File: src/rtl/dec_nx_bist.sv
// ---------------------------------------------------------------------------
// dec_nx_bist
//
// Registered N-to-2**N one-hot decoder with enable, runtime fault injection
// and a built-in self-test sequencer that sweeps every code and reports the
// number of failing codes and the lowest failing code.
//
// Parameters:
//   N           address width, 2..6; output width is 2**N
//
// Ports:
//   clk         system clock, all state updates on the rising edge
//   rst         synchronous active-high reset
//   en          normal-mode decode enable
//   a           normal-mode address
//   fault_sel   bit0: upper half of the output stuck at 0
//               bit1: address LSB inverted
//   start       single-cycle pulse that launches a BIST sweep
//   d           registered decoder output
//   busy        high while the sweep or its final check is in progress
//   done        high once a sweep has finished; results are held
//   pass        valid with done, 1 when no code failed
//   err_cnt     number of failing codes in the last sweep
//   first_fail  lowest failing code in the last sweep
//   fail_vld    first_fail holds a valid code
// ---------------------------------------------------------------------------
module dec_nx_bist #(
    parameter int N = 4
) (
    input  logic             clk,
    input  logic             rst,
    input  logic             en,
    input  logic [N-1:0]     a,
    input  logic [1:0]       fault_sel,
    input  logic             start,
    output logic [2**N-1:0]  d,
    output logic             busy,
    output logic             done,
    output logic             pass,
    output logic [N:0]       err_cnt,
    output logic [N-1:0]     first_fail,
    output logic             fail_vld
);

    localparam int W = 2**N;
    localparam int H = W / 2;

    localparam logic [W-1:0] ONE_HOT0 = {{(W-1){1'b0}}, 1'b1};
    localparam logic [N-1:0] CNT_ONE  = {{(N-1){1'b0}}, 1'b1};
    localparam logic [N:0]   ERR_ONE  = {{N{1'b0}}, 1'b1};
    localparam logic [N:0]   ERR_MAX  = {1'b1, {N{1'b0}}};

    typedef enum logic [1:0] {
        IDLE  = 2'd0,
        RUN   = 2'd1,
        DRAIN = 2'd2,
        DONE  = 2'd3
    } state_t;

    state_t         state;
    state_t         state_nxt;

    logic [N-1:0]   cnt;
    logic [1:0]     fault_lat;

    logic           bist_mode;
    logic           start_acc;
    logic           last_code;

    logic           core_en;
    logic [N-1:0]   core_addr;
    logic [1:0]     core_fault;
    logic [N-1:0]   eff_addr;
    logic [W-1:0]   raw;

    logic           check_en;
    logic [N-1:0]   chk_code;
    logic [W-1:0]   ideal;
    logic           mismatch;

    logic [N:0]     err_nxt;
    logic [N-1:0]   ff_nxt;
    logic           fv_nxt;

    assign bist_mode = (state == RUN) || (state == DRAIN);
    assign busy      = bist_mode;
    // start is only honoured when no sweep is in progress
    assign start_acc = start && ((state == IDLE) || (state == DONE));
    assign last_code = (cnt == {N{1'b1}});

    // State register
    always_ff @(posedge clk) begin
        if (rst) begin
            state <= IDLE;
        end else begin
            state <= state_nxt;
        end
    end

    // Next-state logic: RUN spends one cycle per code, DRAIN checks the
    // output produced by the last code, DONE holds until the next start.
    always_comb begin
        state_nxt = state;
        case (state)
            IDLE:    if (start) state_nxt = RUN;
            RUN:     if (last_code) state_nxt = DRAIN;
            DRAIN:   state_nxt = DONE;
            DONE:    if (start) state_nxt = RUN;
            default: state_nxt = IDLE;
        endcase
    end

    // Decode core. During a sweep the counter drives the address with the
    // enable forced on, and the fault selection is the value captured at
    // start so that live changes cannot disturb the sweep.
    always_comb begin
        core_en    = bist_mode ? 1'b1 : en;
        core_addr  = bist_mode ? cnt : a;
        core_fault = bist_mode ? fault_lat : fault_sel;
        eff_addr   = core_addr ^ {{(N-1){1'b0}}, core_fault[1]};
        raw        = core_en ? (ONE_HOT0 << eff_addr) : '0;
        if (core_fault[0]) begin
            raw[W-1:H] = '0;
        end
    end

    // Result checking runs one cycle behind the sweep: the registered d
    // holds the response to the code applied last cycle, which is cnt-1.
    // In DRAIN the counter has wrapped to 0, so cnt-1 is the last code.
    always_comb begin
        check_en = ((state == RUN) && (cnt != '0)) || (state == DRAIN);
        chk_code = cnt - CNT_ONE;
        ideal    = ONE_HOT0 << chk_code;
        mismatch = check_en && (d != ideal);

        err_nxt  = err_cnt;
        ff_nxt   = first_fail;
        fv_nxt   = fail_vld;
        if (start_acc) begin
            err_nxt = '0;
            ff_nxt  = '0;
            fv_nxt  = 1'b0;
        end else if (mismatch) begin
            if (err_cnt != ERR_MAX) begin
                err_nxt = err_cnt + ERR_ONE;
            end
            if (!fail_vld) begin
                ff_nxt = chk_code;
                fv_nxt = 1'b1;
            end
        end
    end

    // Datapath registers. done and pass are computed from the next state
    // and next error count so they rise together with the final check.
    always_ff @(posedge clk) begin
        if (rst) begin
            d          <= '0;
            cnt        <= '0;
            fault_lat  <= '0;
            err_cnt    <= '0;
            first_fail <= '0;
            fail_vld   <= 1'b0;
            done       <= 1'b0;
            pass       <= 1'b0;
        end else begin
            d          <= raw;
            err_cnt    <= err_nxt;
            first_fail <= ff_nxt;
            fail_vld   <= fv_nxt;
            done       <= (state_nxt == DONE);
            pass       <= (state_nxt == DONE) && (err_nxt == '0);
            if (start_acc) begin
                cnt       <= '0;
                fault_lat <= fault_sel;
            end else if (state == RUN) begin
                cnt <= cnt + CNT_ONE;
            end
        end
    end

endmodule
File: config.mk
export PLATFORM = asap7
export DESIGN_NAME = dec_nx_bist
export DESIGN_NICKNAME = d
export VERILOG_FILES = /design/src/rtl/dec_nx_bist.sv
export SDC_FILE = /design/constraint.sdc
export NUM_CORES = 1
export LEC_CHECK = 0
export ABC_AREA = 1
export BUFFER_PORTS_ARGS = -buffer_cell BUFx2_ASAP7_75t_R
export CAP_MARGIN = 20
export CORE_MARGIN = 1
export CORE_UTILIZATION = 30
export CORNER = BC
export DETAILED_ROUTE_END_ITERATION = 16
export PLACE_DENSITY_LB_ADDON = 0.15
export REMOVE_ABC_BUFFERS = 1
export SYNTH_ARGS = -nofsm -noshare
export SYNTH_HDL_FRONTEND = slang
export SYNTH_SLANG_ARGS = --single-unit
File: constraint.sdc
# times in ps, capacitances in fF
create_clock -name clk -period 280 [get_ports clk]
set_input_delay 0 -clock clk [delete_from_list [all_inputs] [get_ports clk]]
set_output_delay 0 -clock clk [all_outputs]
set_load 1 [all_outputs]
File: asap7_excerpts/config.mk
# Excerpt of asap7/config.mk
# A value set with ?= is a default, which the design's own settings replace.
export DONT_USE_CELLS          = *x1p*_ASAP7* *xp*_ASAP7*
export DONT_USE_CELLS          += SDF* ICG*
export MIN_ROUTING_LAYER       ?= M2
export MIN_CLK_ROUTING_LAYER   ?= M4
export MAX_ROUTING_LAYER       ?= M7
File: asap7_excerpts/tech.lef
# Excerpt of asap7/lef/asap7_tech_1x_201209.lef
LAYER M2
  TYPE ROUTING ;
  DIRECTION HORIZONTAL ;
  WIDTH 0.018 ;
  PITCH 0.045 0.036 ;
END M2
LAYER M3
  TYPE ROUTING ;
  DIRECTION VERTICAL ;
  PITCH 0.036 ;
  WIDTH 0.018 ;
END M3
LAYER M4
  TYPE ROUTING ;
  DIRECTION HORIZONTAL ;
  PITCH 0.048 ;
  WIDTH 0.024 ;
END M4
LAYER M5
  TYPE ROUTING ;
  DIRECTION VERTICAL ;
  PITCH 0.048 ;
  WIDTH 0.024 ;
END M5
LAYER M6
  TYPE ROUTING ;
  DIRECTION HORIZONTAL ;
  PITCH 0.064 ;
  WIDTH 0.032 ;
END M6
LAYER M7
  TYPE ROUTING ;
  DIRECTION VERTICAL ;
  PITCH 0.064 ;
  WIDTH 0.032 ;
  TYPE ROUTING ;
  DIRECTION VERTICAL ;
END M7
# Excerpt of asap7/lef/asap7sc7p5t_28_R_1x_220121a.lef
SITE asap7sc7p5t
  CLASS CORE ;
  SIZE 0.054 BY 0.270 ;
END asap7sc7p5t
File: asap7_excerpts/setRC.tcl
# Excerpt of asap7/setRC.tcl
# kohm/um and fF/um, for estimates until the routed wires are extracted.
set_layer_rc -layer M2 -resistance 4.62311E-02 -capacitance 1.84542E-01
set_layer_rc -layer M3 -resistance 3.63251E-02 -capacitance 1.53955E-01
set_layer_rc -layer M4 -resistance 2.03083E-02 -capacitance 1.89434E-01
set_layer_rc -layer M5 -resistance 1.93005E-02 -capacitance 1.71593E-01
set_layer_rc -layer M6 -resistance 1.18619E-02 -capacitance 1.76146E-01
set_layer_rc -layer M7 -resistance 1.25311E-02 -capacitance 1.47030E-01
set_wire_rc -signal -resistance 3.23151E-02 -capacitance 1.73323E-01
set_wire_rc -clock -resistance 5.13971E-02 -capacitance 1.44549E-01
File: asap7_excerpts/cells.lib
/* Parts of the Liberty data used for synthesis and timing (excerpt, values as in the source). It
   holds, for a selection of cell families, the type with the most total area after synthesis (run
   1). Some cells of the worst setup path after layout (run 1) are included. Some of that path's
   arcs have their delay table, with only the index points near the path's slews and loads. All
   files have the units and conditions of the first. Everything else is left out. */
/* asap7/lib/NLDM/asap7sc7p5t_AO_RVT_FF_nldm_211120.lib.gz */
library (asap7sc7p5t_AO_RVT_FF_nldm_211120) {
  delay_model : table_lookup;
  capacitive_load_unit (1,ff);
  leakage_power_unit : "1pW";
  time_unit : "1ps";
  voltage_unit : "1V";
  nom_temperature : 0;
  nom_voltage : 0.77;
  operating_conditions (PVT_0P77V_0C) {
    process : 1;
    temperature : 0;
    voltage : 0.77;
  }
  lu_table_template (delay_template_7x7_x1) {
    variable_1 : input_net_transition;
    variable_2 : total_output_net_capacitance;
  }
  cell (AOI21x1_ASAP7_75t_R) {
    area : 0.11664;
    pin (Y) {
      direction : output;
      function : "(!A1 * !B) + (!A2 * !B)";
      max_capacitance : 23.04;
      timing () {
        related_pin : "A2";
        timing_sense : negative_unate;
        timing_type : combinational;
        cell_rise (delay_template_7x7_x1) {
          index_1 ("10, 20, 40");
          index_2 ("5.76, 11.52");
          values ( \
            "21.6687, 36.3202", \
            "24.143, 38.7732", \
            "28.7235, 43.594" \
          );
        }
      }
    }
    pin (A1) {
      direction : input;
      capacitance : 1.23979;
    }
    pin (A2) {
      direction : input;
      capacitance : 1.08977;
    }
    pin (B) {
      direction : input;
      capacitance : 1.24162;
    }
  }
}
/* asap7/lib/NLDM/asap7sc7p5t_INVBUF_RVT_FF_nldm_220122.lib.gz */
library (asap7sc7p5t_INVBUF_RVT_FF_nldm_211120) {
  lu_table_template (delay_template_7x7_x1) {
    variable_1 : input_net_transition;
    variable_2 : total_output_net_capacitance;
  }
  cell (INVx1_ASAP7_75t_R) {
    area : 0.04374;
    leakage_power () {
      value : 32.6162;
    }
    pin (Y) {
      direction : output;
      function : "!A";
      max_capacitance : 46.08;
    }
    pin (A) {
      direction : input;
      capacitance : 0.683716;
    }
  }
  cell (INVx8_ASAP7_75t_R) {
    area : 0.1458;
    pin (Y) {
      direction : output;
      function : "!A";
      max_capacitance : 368.64;
      timing () {
        related_pin : "A";
        timing_sense : negative_unate;
        timing_type : combinational;
        cell_fall (delay_template_7x7_x1) {
          index_1 ("40, 80");
          index_2 ("23.04, 46.08");
          values ( \
            "18.8687, 27.6651", \
            "24.1004, 35.7921" \
          );
        }
      }
    }
    pin (A) {
      direction : input;
      capacitance : 5.12139;
    }
  }
}
/* asap7/lib/NLDM/asap7sc7p5t_SIMPLE_RVT_FF_nldm_211120.lib.gz */
library (asap7sc7p5t_SIMPLE_RVT_FF_nldm_250407) {
  lu_table_template (delay_template_7x7) {
    variable_1 : input_net_transition;
    variable_2 : total_output_net_capacitance;
  }
  cell (NAND2x1_ASAP7_75t_R) {
    area : 0.08748;
    cell_leakage_power : 73.0228;
    leakage_power () {
      value : 73.0228;
    }
    pin (Y) {
      direction : output;
      function : "(!A) + (!B)";
      max_capacitance : 46.08;
      timing () {
        related_pin : "A";
        timing_sense : negative_unate;
        timing_type : combinational;
        cell_rise (delay_template_7x7) {
          index_1 ("10, 20");
          index_2 ("0.72, 1.44");
          values ( \
            "9.39398, 11.4082", \
            "12.2943, 14.6909" \
          );
        }
      }
    }
    pin (A) {
      direction : input;
      capacitance : 1.07898;
    }
    pin (B) {
      direction : input;
      capacitance : 1.08055;
    }
  }
  cell (NOR2x1_ASAP7_75t_R) {
    area : 0.08748;
    cell_leakage_power : 45.8729;
    leakage_power () {
      value : 45.8729;
    }
    pin (Y) {
      direction : output;
      function : "(!A * !B)";
      max_capacitance : 46.08;
    }
    pin (A) {
      direction : input;
      capacitance : 1.08944;
    }
    pin (B) {
      direction : input;
      capacitance : 1.10419;
    }
  }
  cell (NOR3x1_ASAP7_75t_R) {
    area : 0.16038;
    pin (Y) {
      direction : output;
      function : "(!A * !B * !C)";
      max_capacitance : 46.08;
      timing () {
        related_pin : "B";
        timing_sense : negative_unate;
        timing_type : combinational;
        cell_rise (delay_template_7x7) {
          index_1 ("10, 20");
          index_2 ("0.72, 1.44");
          values ( \
            "9.44048, 11.4086", \
            "11.0296, 13.3781" \
          );
        }
      }
    }
    pin (A) {
      direction : input;
      capacitance : 1.43523;
    }
    pin (B) {
      direction : input;
      capacitance : 1.39649;
    }
    pin (C) {
      direction : input;
      capacitance : 1.3572;
    }
  }
}
/* asap7/lib/NLDM/asap7sc7p5t_SEQ_RVT_FF_nldm_220123.lib */
library (asap7sc7p5t_SEQ_RVT_FF_nldm_220123) {
  cell (DFFHQNx1_ASAP7_75t_R) {
    area : 0.2916;
    leakage_power () {
      value : 150.698;
    }
    pin (QN) {
      direction : output;
      function : "IQN";
      max_capacitance : 46.08;
    }
    pin (CLK) {
      direction : input;
      capacitance : 0.52201;
    }
    pin (D) {
      direction : input;
      capacitance : 0.62135;
    }
    ff (IQN,IQNN) {
      clocked_on : "CLK";
      next_state : "!D";
    }
  }
}
Word level (Yosys, flattened, before mapping)
Index checks and enable logic that the tools add are counted.

Bits in latches: 0. Memories: 0. Output and inout bits: 29. Memory bits (read-only): 0. Register bits after elaboration: 36. Input port bits: 10. Memory bits (writable): 0.

Equal/unequal tests: 7. Div/mod/pow operators: 0. Shifts and indexed selects: 2. $mul: 0. Muxes and demuxes: 9. Bitwise operators: 3. $add $sub $neg: 3. Order comparisons: 0. Reductions and logical operators: 15.

Operator list (count): << shifter 1 x 4 -> 16 bit (first input constant) (2); != test 16 bit (1); 2-to-1 mux 5 bit (3); == test 2 bit (second input constant) (3); 2-to-1 mux 2 bit (3); one-hot mux 2 bit (3 select lines) (1); OR reduction 2 bit (3); adder 5 x 1 -> 5 bit (second input constant) (1); logical NOT 5 bit (1); != test 5 bit (second input constant) (1); adder 4 x 1 -> 4 bit (second input constant) (1); == test 4 bit (second input constant) (1); logical AND 1 bit (4); 2-to-1 mux 4 bit (1); nonzero test 4 bit (1); subtractor 4 x 1 -> 4 bit (second input constant) (1); bitwise XOR 4 x 1 -> 4 bit (1); logical OR 1 bit (3); OR reduction 3 bit (1); == test 2 x 1 -> 1 bit (second input constant) (1); logical NOT 2 bit (1); NOT 1 bit (2); AND reduction 2 bit (1); 2-to-1 mux 1 bit (1).

Depth between registers and ports, before layout
Gate-level depths: netlist (run 1).

Depth in word-level cells: 8. Gate-level depth with buffers: 14. Mapped depth without buffers: 13.

Worst setup path before layout (run 1)
Ideal clock, no wire load.

Path kind: reg2reg. Start point: register cnt[0]. End point: register pass. Stages on the path, launching flop included: 14. Path buffers: 1. Data required time: 265.0 ps. Arrival time: 224.9 ps. Slack: 40.1 ps. Period minus slack after synthesis: 239.9 ps. Cells stage by stage: DFFHQNx1 > BUFx12f > INVx3 > NAND3x2 > NOR2x2 > XOR2x2 > NOR2x1 > NAND2x1 > NOR2x1 > AOI21x1 > NAND2x1 > NAND2x1 > OAI21x1 > NOR3x1.

Longest elaborated chain between the ends: 8. Elaborated cells between the ends (all ways): 15. Those cells by class: add/sub (1); eq/ne (3); shift (1); mux (4); reduce/logical (6).

RTL lines: start: declaration (line 63) `logic [N-1:0] cnt;`; start signal: assignment (line 177) `cnt <= cnt + CNT_ONE;`; subtractor 4 x 1 -> 4 bit / nonzero test 4 bit (equally long branches) (line 132, 131); << shifter 1 x 4 -> 16 bit / logical AND 1 bit (equally long branches) (line 133, 131); != test 16 bit / logical OR 1 bit (equally long branches) (line 134, 131); logical AND 1 bit (line 134) `mismatch = check_en && (d != ideal);`; 2-to-1 mux 5 bit (line 143) `end else if (mismatch) begin`; 2-to-1 mux 5 bit (line 139) `if (start_acc) begin`; logical NOT 5 bit (line 172) `pass <= (state_nxt == DONE) && (err_nxt == '0);`; logical AND 1 bit * (line 172); end signal: assignment (line 172); end: declaration (line 39) `output logic pass,`.

Mark *: on every way between the ends. The rest lies on a longest branch, timed or not. A chain may end at the register's enable or synchronous reset.

Worst setup path in the final report (run 1)
Start point: register cnt[3]. End point: register pass.

The elaborated chain is that of the path after synthesis.

Use of the excerpt's cells after synthesis (run 1)
Cells by type: DFFHQNx1 (count 36, total area 10.498 um2); NOR2x1 (count 53, total area 4.636 um2); NAND2x1 (count 44, total area 3.849 um2); INVx1 (count 48, total area 2.100 um2); NOR3x1 (count 9, total area 1.443 um2); AOI21x1 (count 8, total area 0.933 um2); INVx8 (count 1, total area 0.146 um2); types not in the excerpt (24) (count 123, total area 16.402 um2); all cells (count 322, total area 40.008 um2).

Worst setup path after layout (run 1), arc by arc
With extracted wires. A load is pins plus wire; the timer also models wire resistance, so a delay can differ from the table's value at that load.

Path kind: reg2reg. Clock arrival at the launching flip-flop: 41.7 ps.

Arcs: DFFHQNx1 (arc CLK to QN, edge in and out rise to rise, input wire delay 0.0 ps, slew at the input 16.8 ps, fanout 6, output load 10.58 fF, arc delay 67.4 ps); INVx8 (arc A to Y, edge in and out rise to fall, input wire delay 1.5 ps, slew at the input 73.0 ps, fanout 17, output load 25.30 fF, arc delay 21.4 ps); NAND3x1 (arc C to Y, edge in and out fall to rise, input wire delay 2.1 ps, slew at the input 37.0 ps, fanout 2, output load 2.20 fF, arc delay 25.5 ps); XOR2x2 (arc A to Y, edge in and out rise to rise, input wire delay 0.2 ps, slew at the input 28.0 ps, fanout 1, output load 1.32 fF, arc delay 28.8 ps); NOR2x1 (arc A to Y, edge in and out rise to fall, input wire delay 0.1 ps, slew at the input 8.7 ps, fanout 1, output load 1.32 fF, arc delay 9.5 ps); NAND2x1 (arc A to Y, edge in and out fall to rise, input wire delay 0.2 ps, slew at the input 11.2 ps, fanout 1, output load 1.34 fF, arc delay 11.5 ps); NOR2x1 (arc A to Y, edge in and out rise to fall, input wire delay 0.1 ps, slew at the input 13.7 ps, fanout 1, output load 1.22 fF, arc delay 10.7 ps); AOI21x1 (arc A2 to Y, edge in and out fall to rise, input wire delay 0.1 ps, slew at the input 11.7 ps, fanout 7, output load 8.15 fF, arc delay 27.4 ps); NAND2x1 (arc B to Y, edge in and out rise to fall, input wire delay 1.6 ps, slew at the input 54.2 ps, fanout 1, output load 1.17 fF, arc delay 11.8 ps); NAND2x1 (arc B to Y, edge in and out fall to rise, input wire delay 0.1 ps, slew at the input 16.5 ps, fanout 2, output load 2.61 fF, arc delay 15.2 ps); OAI21x1 (arc B to Y, edge in and out rise to fall, input wire delay 0.1 ps, slew at the input 21.7 ps, fanout 1, output load 1.49 fF, arc delay 12.1 ps); NOR3x1 (arc B to Y, edge in and out fall to rise, input wire delay 0.1 ps, slew at the input 14.4 ps, fanout 1, output load 0.66 fF, arc delay 10.0 ps).

Arrival time: 299.3 ps. Data required time: 314.0 ps. Slack: 14.7 ps.

==> impl_metrics.csv, run 1 <==
group,metric,value,unit
placement,place_ws,7.36,ps
synthesis,avgSynthCellArea,0.124,sq um
synthesis,synth_largest_type_area_fraction,26.2,%
global_routing,grt_util_all_layers,5.44,%
critical_path,critical-path-top-cell-by-count,"NAND2x1_ASAP7_75t_R",
route,first_pass_iters,2,
route,routed_wirelength,761,microns
cts,clk_root_buffer_cell,"BUFx4_ASAP7_75t_R",
min_path,sink_of_the_worst_hold_path,"d[15]",
synthesis,ys_types,31,
placement,gp_routability_congestion,0.537,
synthesis,yosysSeqAreaShare,26.2,%
route,drc,0,
synthesis,count_of_synthesis_stage_warnings_from_yosys,1,
global_routing,grt_overflow,0,
synthesis,syn-cell-area,40.0,sq um
critical_path,slowest_stage,"DFFHQNx1_ASAP7_75t_R",
global_routing,pin_count_of_the_biggest_net_entering_global_routing,18,
critical_path,endpoint_kind,"flip-flop",
layout,syn_to_final_growth,15.9,%
floorplan,floorplan.core_area,130,sq um
cts,clock_latency,42,ps
floorplan,start_util,30.7,%
critical_path,crit_path_category,"flip-flop to flip-flop",
timing,final.hold.worst_slack,1.39,ps
outcome,run_status,"complete, no violations",
cts,htree_num_levels,2,
placement,portBuffers,38,
floorplan,number_of_top_level_design_ports,39,
min_path,min_delay_path_depth,5,
layout,number_of_antenna_repair_diodes,0,
critical_path,critical_path.max_stage_delay,67,ps
floorplan,die_height,13.5,microns
critical_path,critical_path.n_buffers_inverters,1,
cts,cts_tree,"done",
critical_path,worst_r2r_startpoint,"cnt[3]",
pwr,share_clk_of_total_power,36.6,%
timing,finalCritPeriodShare,94.8,%
critical_path,required,314,ps
critical_path,flop2flop_setup_slack,15,ps
critical_path,critPathTopFamily,"simple AND/OR/NAND/NOR gates",
placement,detailed_place.area,44.5,sq um
min_path,holdCritPathClass,"input port to flip-flop",
critical_path,path_max_fanout,17,
timing,finalClockSkew,2.05,ps
layout,final_layout_size_suffix_gt1_share,33.7,%
timing,final-max-slew-violation-count,0,
layout,finalInstanceArea,46.4,sq um
route,drt-vias-per-instance,5.49,
pwr,power_frac_comb,21.5,%
floorplan,core.rowCount,42,
pwr,seq_power_share,41.9,%
timing,setup_repair_after_global_routing_missed_its_margin,"no",
pwr,vdd_ir_max,2590,uV
min_path,worst_hold_startpoint,"a[2]",
pwr,cell_internal_pwr,0.363,mW
critical_path,worst_r2r_path_depth,11,
timing,timing.final.hold_violations,0,
layout,num-nets-final,384,
critical_path,worstReg2RegEnd,"pass",
global_routing,via_count_of_the_first_global_routing_pass,2543,
route,antenna_violating_nets_post_route,0,
synthesis,postSynthCellCount,322,
timing,max_slew.worst_pin.slew,73.1,ps
timing,finalCriticalPeriod,265,ps
cts,post_cts.repair.setup_buffers,0,
pwr,leakage_power,30.3,nW
placement,place.detailed.hpwl,635,microns
pwr,switching_share,27.5,%
floorplan,dieArea,184,sq um
critical_path,arrival,299,ps
timing,maxClockFrequency,3770,MHz
synthesis,ys_seq_elements,36,
global_routing,grt_first_pass_wirelength,1240,microns
cts,clk_pin_slew,17,ps
cts,clockBufferDepth,2,
floorplan,chipWidth,13.5,microns
cts,cts_num_sinks,36,
synthesis,yosys.area.top_type,"DFFHQNx1_ASAP7_75t_R",
timing,timing.max_slew.rel_slack,77.2,%
critical_path,critical_path.cell_chain,"INVx8, NAND3x1, XOR2x2, NOR2x1, NAND2x1, NOR2x1, AOI21x1, NAND2x1, NAND2x1, OAI21x1, NOR3x1",
pwr,pwr_density_cell,10800,nW/um^2
pwr,power.switching,0.138,mW
critical_path,startpoint_type,"flip-flop",
timing,report.final.setup_viol,0,
route,vias,2516,
synthesis,area_contributors_post_synth,"DFFHQNx1_ASAP7_75t_R, NOR2x1_ASAP7_75t_R, NAND2x1_ASAP7_75t_R",
route,routed_wire_length_per_instance,1.66,microns
job,cap_violations,0,
layout,mostFrequentLayoutCells,"NOR2x1_ASAP7_75t_R, INVx1_ASAP7_75t_R, BUFx2_ASAP7_75t_R",
cts,cts_inserted_buffers,5,
layout,fillCellCount,651,
layout,layout_commonest_cell,"NOR2x1_ASAP7_75t_R",
critical_path,wp_depth,11,
timing,final.setup.worst_slack,14.7,ps
route,drt_first_iter_violations,22,
[layer usage]
| metal | vias up | wire length (microns) | track usage, % |
|---|---|---|---|
| M2 | 1329 | 325 | 12.1 |
| M3 | 83 | 367 | 11.0 |
| M6 | 0 | 0 | 0 |
| M5 | 0 | 29 | 1.82 |
| M7 | - | 0 | 0 |
| M4 | 26 | 39 | 1.55 |
| M1 | 1078 | - | - |
[per-stage QoR]
stage               setup TNS [ps]  util [%]  instances  power (mW)
floorplan                     -314         -        310       0.302
global placement                 0      34.1        441       0.323
detailed placement               0      34.1        441       0.323
CTS                              0      35.5        458       0.506
global route                     0      35.6        458       0.516
finish                           0      35.6        458       0.501
[cells by family (layout without fill, tap and decap cells)]
logic type / count (synthesis) / in the layout / synth area share, %
AO/OA/AOI/OAI: 47 / 47 / 13.1
AND/OR/NAND/NOR: 152 / 152 / 40.4
XOR/XNOR: 23 / 23 / 9.51
flip-flops: 36 / 36 / 26.2
buffers and inverters: 64 / 116 / 10.7
[Yosys cell counts]
library cell,n
AOI21x1_ASAP7_75t_R,8
BUFx6f_ASAP7_75t_R,1
DFFHQNx1_ASAP7_75t_R,36
INVx1_ASAP7_75t_R,48
NOR3x2_ASAP7_75t_R,2
NOR3x1_ASAP7_75t_R,9
XOR2x1_ASAP7_75t_R,8
INVx3_ASAP7_75t_R,1
BUFx12f_ASAP7_75t_R,4
NAND2x2_ASAP7_75t_R,2
AOI22x1_ASAP7_75t_R,1
OR2x2_ASAP7_75t_R,9
BUFx4f_ASAP7_75t_R,2
NAND2x1_ASAP7_75t_R,44
AND3x1_ASAP7_75t_R,5
BUFx2_ASAP7_75t_R,5
NOR2x2_ASAP7_75t_R,4
NOR2x1_ASAP7_75t_R,53
OA211x2_ASAP7_75t_R,3
OA21x2_ASAP7_75t_R,14
XOR2x2_ASAP7_75t_R,13
XNOR2x2_ASAP7_75t_R,2
OAI21x1_ASAP7_75t_R,13
OR4x1_ASAP7_75t_R,2
NAND3x1_ASAP7_75t_R,14
INVx8_ASAP7_75t_R,1
AND2x2_ASAP7_75t_R,6
AO21x1_ASAP7_75t_R,6
NAND3x2_ASAP7_75t_R,2
AOI211x1_ASAP7_75t_R,2
INVx4_ASAP7_75t_R,2
[worst max path at each step]
stage          slack (ps)  startpoint       endpoint
2_1_floorplan         -40      cnt[3]           pass
3_3_place_gp            8      cnt[0]  first_fail[1]
3_5_place_dp            7      cnt[0]  first_fail[1]
4_1_cts                11      cnt[0]  first_fail[2]
5_1_grt                 3      cnt[3]           pass
6_report               15      cnt[3]           pass
[worst min-delay path, delay by kind of cell]
kind	cells	cell delay [ps]
compound gates	1	18
buf+inv	2	15
simple gates	2	23
[sequential cells by signal, indices dropped and copies added (netlist names)]
register	cells
fault_lat	2
state	2
pass	1
d	16
fail_vld	1
done	1
err_cnt	5
first_fail	4
cnt	4
[power by group through the flow]
stage | registers (mW) | logic, mW | clock network (mW)
3_5_place_dp | 0.217 | 0.106 | 0
5_1_grt | 0.210 | 0.114 | 0.192
4_1_cts | 0.210 | 0.109 | 0.187
2_1_floorplan | 0.218 | 0.0844 | 0
3_3_place_gp | 0.217 | 0.106 | 0
6_report | 0.210 | 0.108 | 0.183
[area by class of cell]
| class | count | area [sq um] | area share [%] |
|---|---|---|---|
| Multi-Input combinational cell | 222 | 25.2 | 54.4 |
| Sequential cell | 36 | 10.5 | 22.7 |
| Timing Repair Buffer | 57 | 4.52 | 9.75 |
| Inverter | 52 | 2.49 | 5.38 |
| Tap cell | 84 | 2.45 | 5.28 |
| Clock buffer | 7 | 1.18 | 2.55 |
[repair_timing]
action	CTS	global route
hold buffers	10	0
endpoints found under the hold margin	9	0
setup endpoints to repair	0	1
gates resized for setup	0	1
Power figures use the tool's default switching activity.
==> run 2: changes to the inputs <==
--- a/config.mk
+++ b/config.mk
@@ -9,7 +9,7 @@
 export BUFFER_PORTS_ARGS = -buffer_cell BUFx2_ASAP7_75t_R
 export CAP_MARGIN = 20
 export CORE_MARGIN = 1
-export CORE_UTILIZATION = 30
+export CORE_UTILIZATION = 59
 export CORNER = BC
 export DETAILED_ROUTE_END_ITERATION = 16
 export PLACE_DENSITY_LB_ADDON = 0.15
==> impl_metrics.csv, run 2 (same netlist as run 1, synthesis figures left out) <==
group,metric,value,unit
pwr,vdd_ir_max,2520,uV
pwr,pwr_density_cell,9380,nW/um^2
timing,setup_repair_after_global_routing_missed_its_margin,"no",
timing,finalCritPeriodShare,95.8,%
cts,cts_inserted_buffers,5,
timing,timing.final.hold_violations,0,
cts,htree_num_levels,2,
global_routing,grt_util_all_layers,8.07,%
critical_path,timing.critical_path.from,"cnt[0]",
critical_path,endpoint_kind,"flip-flop",
critical_path,crit_path_category,"flip-flop to flip-flop",
floorplan,floorplan.core_area,66.5,sq um
critical_path,worstReg2RegEnd,"pass",
layout,final_non_filler_cell_total,434,
critical_path,worst_r2r_startpoint,"cnt[0]",
timing,timing.max_slew.rel_slack,78.6,%
critical_path,required,312,ps
cts,post_cts_resize_count,0,
floorplan,die_height,10.2,microns
route,drt_first_iter_violations,39,
floorplan,start_util,60.2,%
floorplan,dieArea,105,sq um
placement,placedCellCount,416,
timing,final.hold.worst_slack,2.84,ps
floorplan,core.rowCount,30,
job,cap_violations,0,
floorplan,number_of_top_level_design_ports,39,
timing,setup_total_negative_slack,0,ps
floorplan,chipWidth,10.2,microns
critical_path,arrival,300,ps
cts,clockBufferDepth,2,
cts,clk_root_buffer_cell,"BUFx2_ASAP7_75t_R",
route,routed_wire_length_per_instance,1.49,microns
outcome,run_status,"complete, no violations",
route,vias,2498,
layout,reg.largest.list,"d (16), err_cnt (5)",
layout,num-nets-final,383,
timing,final-max-slew-violation-count,0,
global_routing,grt_first_pass_wirelength,1060,microns
layout,top_register,"d",
timing,finalCriticalPeriod,268,ps
global_routing,grt_overflow,0,
critical_path,worst_r2r_path_depth,11,
timing,finalClockSkew,3.46,ps
placement,gp_routability_congestion,0.585,
timing,report.final.setup_viol,0,
route,first_pass_iters,2,
global_routing,pin_count_of_the_biggest_net_entering_global_routing,18,
route,drc,0,
layout,layout_commonest_cell,"BUFx2_ASAP7_75t_R",
timing,max_slew.worst_pin.slew,68.4,ps
critical_path,endpoint,"pass",
cts,clock_latency,39,ps
global_routing,via_count_of_the_first_global_routing_pass,2352,
critical_path,flop2flop_setup_slack,12,ps
min_path,holdCritPathClass,"input port to flip-flop",
layout,final_layout_size_suffix_gt1_share,33.4,%
placement,detailed_place.area,43.6,sq um
layout,number_of_antenna_repair_diodes,0,
route,routed_wirelength,645,microns
critical_path,startpoint_type,"flip-flop",
layout,syn_to_final_growth,12.4,%
layout,mostFrequentLayoutCells,"BUFx2_ASAP7_75t_R, NOR2x1_ASAP7_75t_R, INVx1_ASAP7_75t_R",
pwr,leakage_power,29.3,nW
critical_path,path_max_fanout,7,
cts,cts_num_sinks,36,
timing,maxClockFrequency,3730,MHz
placement,place.detailed.hpwl,551,microns
placement,portBuffers,38,
cts,cts_tree,"done",
cts,clk_pin_slew,27,ps
pwr,fin_total_pwr,0.422,mW
route,antenna_violating_nets_post_route,0,
layout,finalInstanceArea,45.0,sq um
layout,largest_register_ff_count,16,
route,drt-vias-per-instance,5.76,
==> run 2: changes by cell type in the layout (fill, tap and decap cells not counted), sizes merged <==
cell,before,now
BUF,64,63
INV,52,53
==> run 2: power breakdown <==
part	internal [mW]	total, mW	switching [mW]
clock	0.0363	0.105	0.0686
combinational	0.0459	0.108	0.0616
sequential	0.202	0.209	0.00682
==> run 2: area by class of cell <==
class                      count  area [sq um]
multi-input combinational    222          25.2
timing repair buffer          56          4.37
inverter                      52          2.49
clock inverter                 1         0.102
clock buffer                   7         0.510
fill                         389          21.5
sequential                    36          10.5
tap                           60          1.75
==> run 2: timing repair <==
action,CTS,global route
setup buffers,0,0
endpoints found under the hold margin,9,0
hold buffers,10,0
==> run 2: per-layer routing <==
layer / part of all wire [%] / global-route usage, % / routed length [microns] / up-vias
M7: 0 / 0 / 0 / -
M6: 0 / 0 / 0 / 0
M5: 2.5 / 2.13 / 16 / 0
M4: 7.3 / 2.60 / 47 / 20
M3: 50 / 16.5 / 321 / 99
M2: 40 / 17.9 / 260 / 1302
M1: - / - / - / 1077
==> run 2: worst min-delay path by stage <==
stage                      start      endpoint  slack, ps  cells after the start
floorplan                    rst      state[0]         -5                      1
global placement    fault_sel[0]  fault_lat[0]         18                      2
detailed placement  fault_sel[0]  fault_lat[0]         18                      2
CTS                         a[2]         d[13]          3                      5
global route        fault_sel[1]  fault_lat[1]          2                      4
finish                      a[2]          d[6]          3                      5
==> run 2: worst max-delay path, stage by stage (launching register included) <==
cell	delay (ps)
DFFHQNx1_ASAP7_75t_R	68
NOR2x2_ASAP7_75t_R	30
NAND3x1_ASAP7_75t_R	29
XOR2x1_ASAP7_75t_R	21
NOR2x1_ASAP7_75t_R	12
NAND2x1_ASAP7_75t_R	12
NOR2x1_ASAP7_75t_R	9
AOI21x1_ASAP7_75t_R	27
NAND2x1_ASAP7_75t_R	12
NAND2x1_ASAP7_75t_R	15
OAI21x1_ASAP7_75t_R	12
NOR3x1_ASAP7_75t_R	10
==> run 2: metrics by stage <==
stage | util (%) | worst slack (ps)
6_report | 67.6 | 11.8
5_1_grt | 67.6 | 1.62
4_1_cts | 67.6 | 12.0
3_5_place_dp | 65.6 | 10.2
3_3_place_gp | 65.6 | 12.2
2_1_floorplan | - | -40.0
==> run 3: changes to the inputs <==
==> constraint.sdc (replaced) <==
# times in ps, capacitances in fF
create_clock -name clk -period 280 [get_ports clk]
set_input_delay 56 -clock clk [delete_from_list [all_inputs] [get_ports clk]]
set_output_delay 56 -clock clk [all_outputs]
set_load 1 [all_outputs]
==> impl_metrics.csv, run 3 (same netlist as run 1, synthesis figures left out) <==
group,metric,value,unit
critical_path,arrival,299,ps
layout,num-nets-final,373,
critical_path,worst_r2r_path_depth,11,
critical_path,startpoint_type,"flip-flop",
layout,sequential_cell_area,10.5,sq um
min_path,worst_hold_startpoint,"fault_sel[0]",
timing,finalClockSkew,3.31,ps
layout,reg.largest.list,"d (16), err_cnt (5)",
global_routing,via_count_of_the_first_global_routing_pass,2305,
route,routedLengthm2,255,microns
timing,report.final.setup_viol,0,
floorplan,die_height,10.2,microns
timing,setup_total_negative_slack,0,ps
min_path,holdCritPathClass,"input port to flip-flop",
floorplan,start_util,60.2,%
pwr,power_frac_comb,24.9,%
pwr,cell_internal_pwr,0.282,mW
pwr,vdd_ir_max,2510,uV
min_path,sink_of_the_worst_hold_path,"fault_lat[0]",
layout,multi_input_comb_area,25.2,sq um
critical_path,crit_path_category,"flip-flop to flip-flop",
layout,finalInstanceArea,44.2,sq um
timing,max_slew.worst_pin.slew,68.1,ps
floorplan,dieArea,105,sq um
layout,fillCellCount,390,
critical_path,path_max_fanout,7,
critical_path,required,312,ps
pwr,power.switching,0.135,mW
timing,setup_repair_after_global_routing_missed_its_margin,"no",
job,cap_violations,0,
route,drt-vias-per-instance,5.89,
global_routing,pin_count_of_the_biggest_net_entering_global_routing,18,
timing,final-max-slew-violation-count,0,
layout,syn_to_final_growth,10.5,%
pwr,leakage_power,28.8,nW
timing,finalCritPeriodShare,95.5,%
timing,timing.max_slew.rel_slack,78.7,%
min_path,min_delay_path_depth,2,
floorplan,number_of_top_level_design_ports,39,
cts,post_cts_resize_count,0,
route,detailroute.wirelength.m4,48,microns
route,routed_wire_length_per_instance,1.49,microns
floorplan,core.rowCount,30,
cts,cts_inserted_buffers,5,
pwr,seq_power_share,50.1,%
cts,cts_num_sinks,36,
placement,gp_routability_congestion,0.585,
pwr,pwr_density_cell,9430,nW/um^2
placement,portBuffers,38,
cts,clockBufferDepth,2,
global_routing,grt_overflow,0,
placement,detailed_place.area,43.6,sq um
route,drc,0,
placement,placedCellCount,416,
layout,number_of_antenna_repair_diodes,0,
global_routing,grt_util_all_layers,7.94,%
pwr,share_clk_of_total_power,25.0,%
pwr,switching_share,32.4,%
placement,place.detailed.hpwl,551,microns
route,drt_first_iter_violations,41,
route,routed_wirelength,631,microns
layout,top_register,"d",
cts,post_cts.repair.setup_buffers,0,
critical_path,worstReg2RegEnd,"pass",
pwr,fin_total_pwr,0.417,mW
layout,largest_register_ff_count,16,
cts,clk_root_buffer_cell,"BUFx2_ASAP7_75t_R",
timing,finalCriticalPeriod,267,ps
cts,postCtsHoldBufs,0,
layout,mostFrequentLayoutCells,"NOR2x1_ASAP7_75t_R, INVx1_ASAP7_75t_R, BUFx2_ASAP7_75t_R",
timing,timing.final.hold_violations,0,
layout,final_layout_size_suffix_gt1_share,31.6,%
layout,postLayoutCoreUtil,66.5,%
global_routing,grt_first_pass_wirelength,1040,microns
cts,clk_pin_slew,26,ps
floorplan,chipWidth,10.2,microns
critical_path,endpoint_kind,"flip-flop",
outcome,run_status,"complete, no violations",
cts,htree_num_levels,2,
layout,final_non_filler_cell_total,424,
critical_path,worst_r2r_startpoint,"cnt[0]",
route,vias,2499,
route,detailroute.wirelength.m3,309,microns
layout,layout_commonest_cell,"NOR2x1_ASAP7_75t_R",
route,first_pass_iters,4,
critical_path,flop2flop_setup_slack,13,ps
floorplan,floorplan.core_area,66.5,sq um
route,antenna_violating_nets_post_route,0,
cts,clock_latency,39,ps
cts,cts_tree,"done",
timing,maxClockFrequency,3740,MHz
run 3: changes by cell type in the layout (fill, tap and decap cells not counted):
cell | before | now
BUFx2_ASAP7_75t_R | 55 | 45
run 3: routing by layer:
layer,GRT usage [%],part of all wire (%),vias up
M5,2.13,2.7,0
M3,16.1,49,93
M1,-,-,1059
M6,0,0,0
M7,0,0,-
M4,2.56,7.6,21
M2,17.8,40,1326
run 3: layout make-up:
class | count | share of cell area (%)
Clock buffer | 7 | 1.15
Timing Repair Buffer | 46 | 8.24
Clock inverter | 1 | 0.231
Multi-Input combinational cell | 222 | 57.0
Inverter | 52 | 5.64
Tap cell | 60 | 3.96
Sequential cell | 36 | 23.7
run 3: worst max path at each step:
stage	slack (ps)	end	from	cells after the start
after floorplan	-40	pass	cnt[3]	11
after global placement	12	pass	cnt[0]	11
after detailed placement	10	pass	cnt[0]	11
after CTS	12	pass	cnt[0]	11
after global routing	2	pass	cnt[0]	11
final	13	pass	cnt[0]	11
run 3: stage by stage:
| stage | hold slack, ps | worst slack (ps) |
|---|---|---|
| after floorplan | 39.0 | -40.0 |
| after global placement | 40.6 | 12.2 |
| after detailed placement | 41.4 | 10.2 |
| after CTS | 30.0 | 12.0 |
| after global routing | 28.2 | 1.62 |
| final | 30.6 | 12.7 |
run 3: power by group through the flow:
stage	clock network, mW	registers [mW]	logic (mW)
detailed placement	0	0.217	0.105
global placement	0	0.217	0.104
global route	0.111	0.210	0.109
finish	0.104	0.209	0.104
floorplan	0	0.218	0.0844
CTS	0.105	0.209	0.105
run 3: critical path, stage by stage (launching register included):
cell and delay, ps:
DFFHQNx1_ASAP7_75t_R 68, NOR2x2_ASAP7_75t_R 30, NAND3x1_ASAP7_75t_R 29, XOR2x1_ASAP7_75t_R 21, NOR2x1_ASAP7_75t_R 12, NAND2x1_ASAP7_75t_R 12, NOR2x1_ASAP7_75t_R 9, AOI21x1_ASAP7_75t_R 27
NAND2x1_ASAP7_75t_R 12, NAND2x1_ASAP7_75t_R 15, OAI21x1_ASAP7_75t_R 12, NOR3x1_ASAP7_75t_R 10
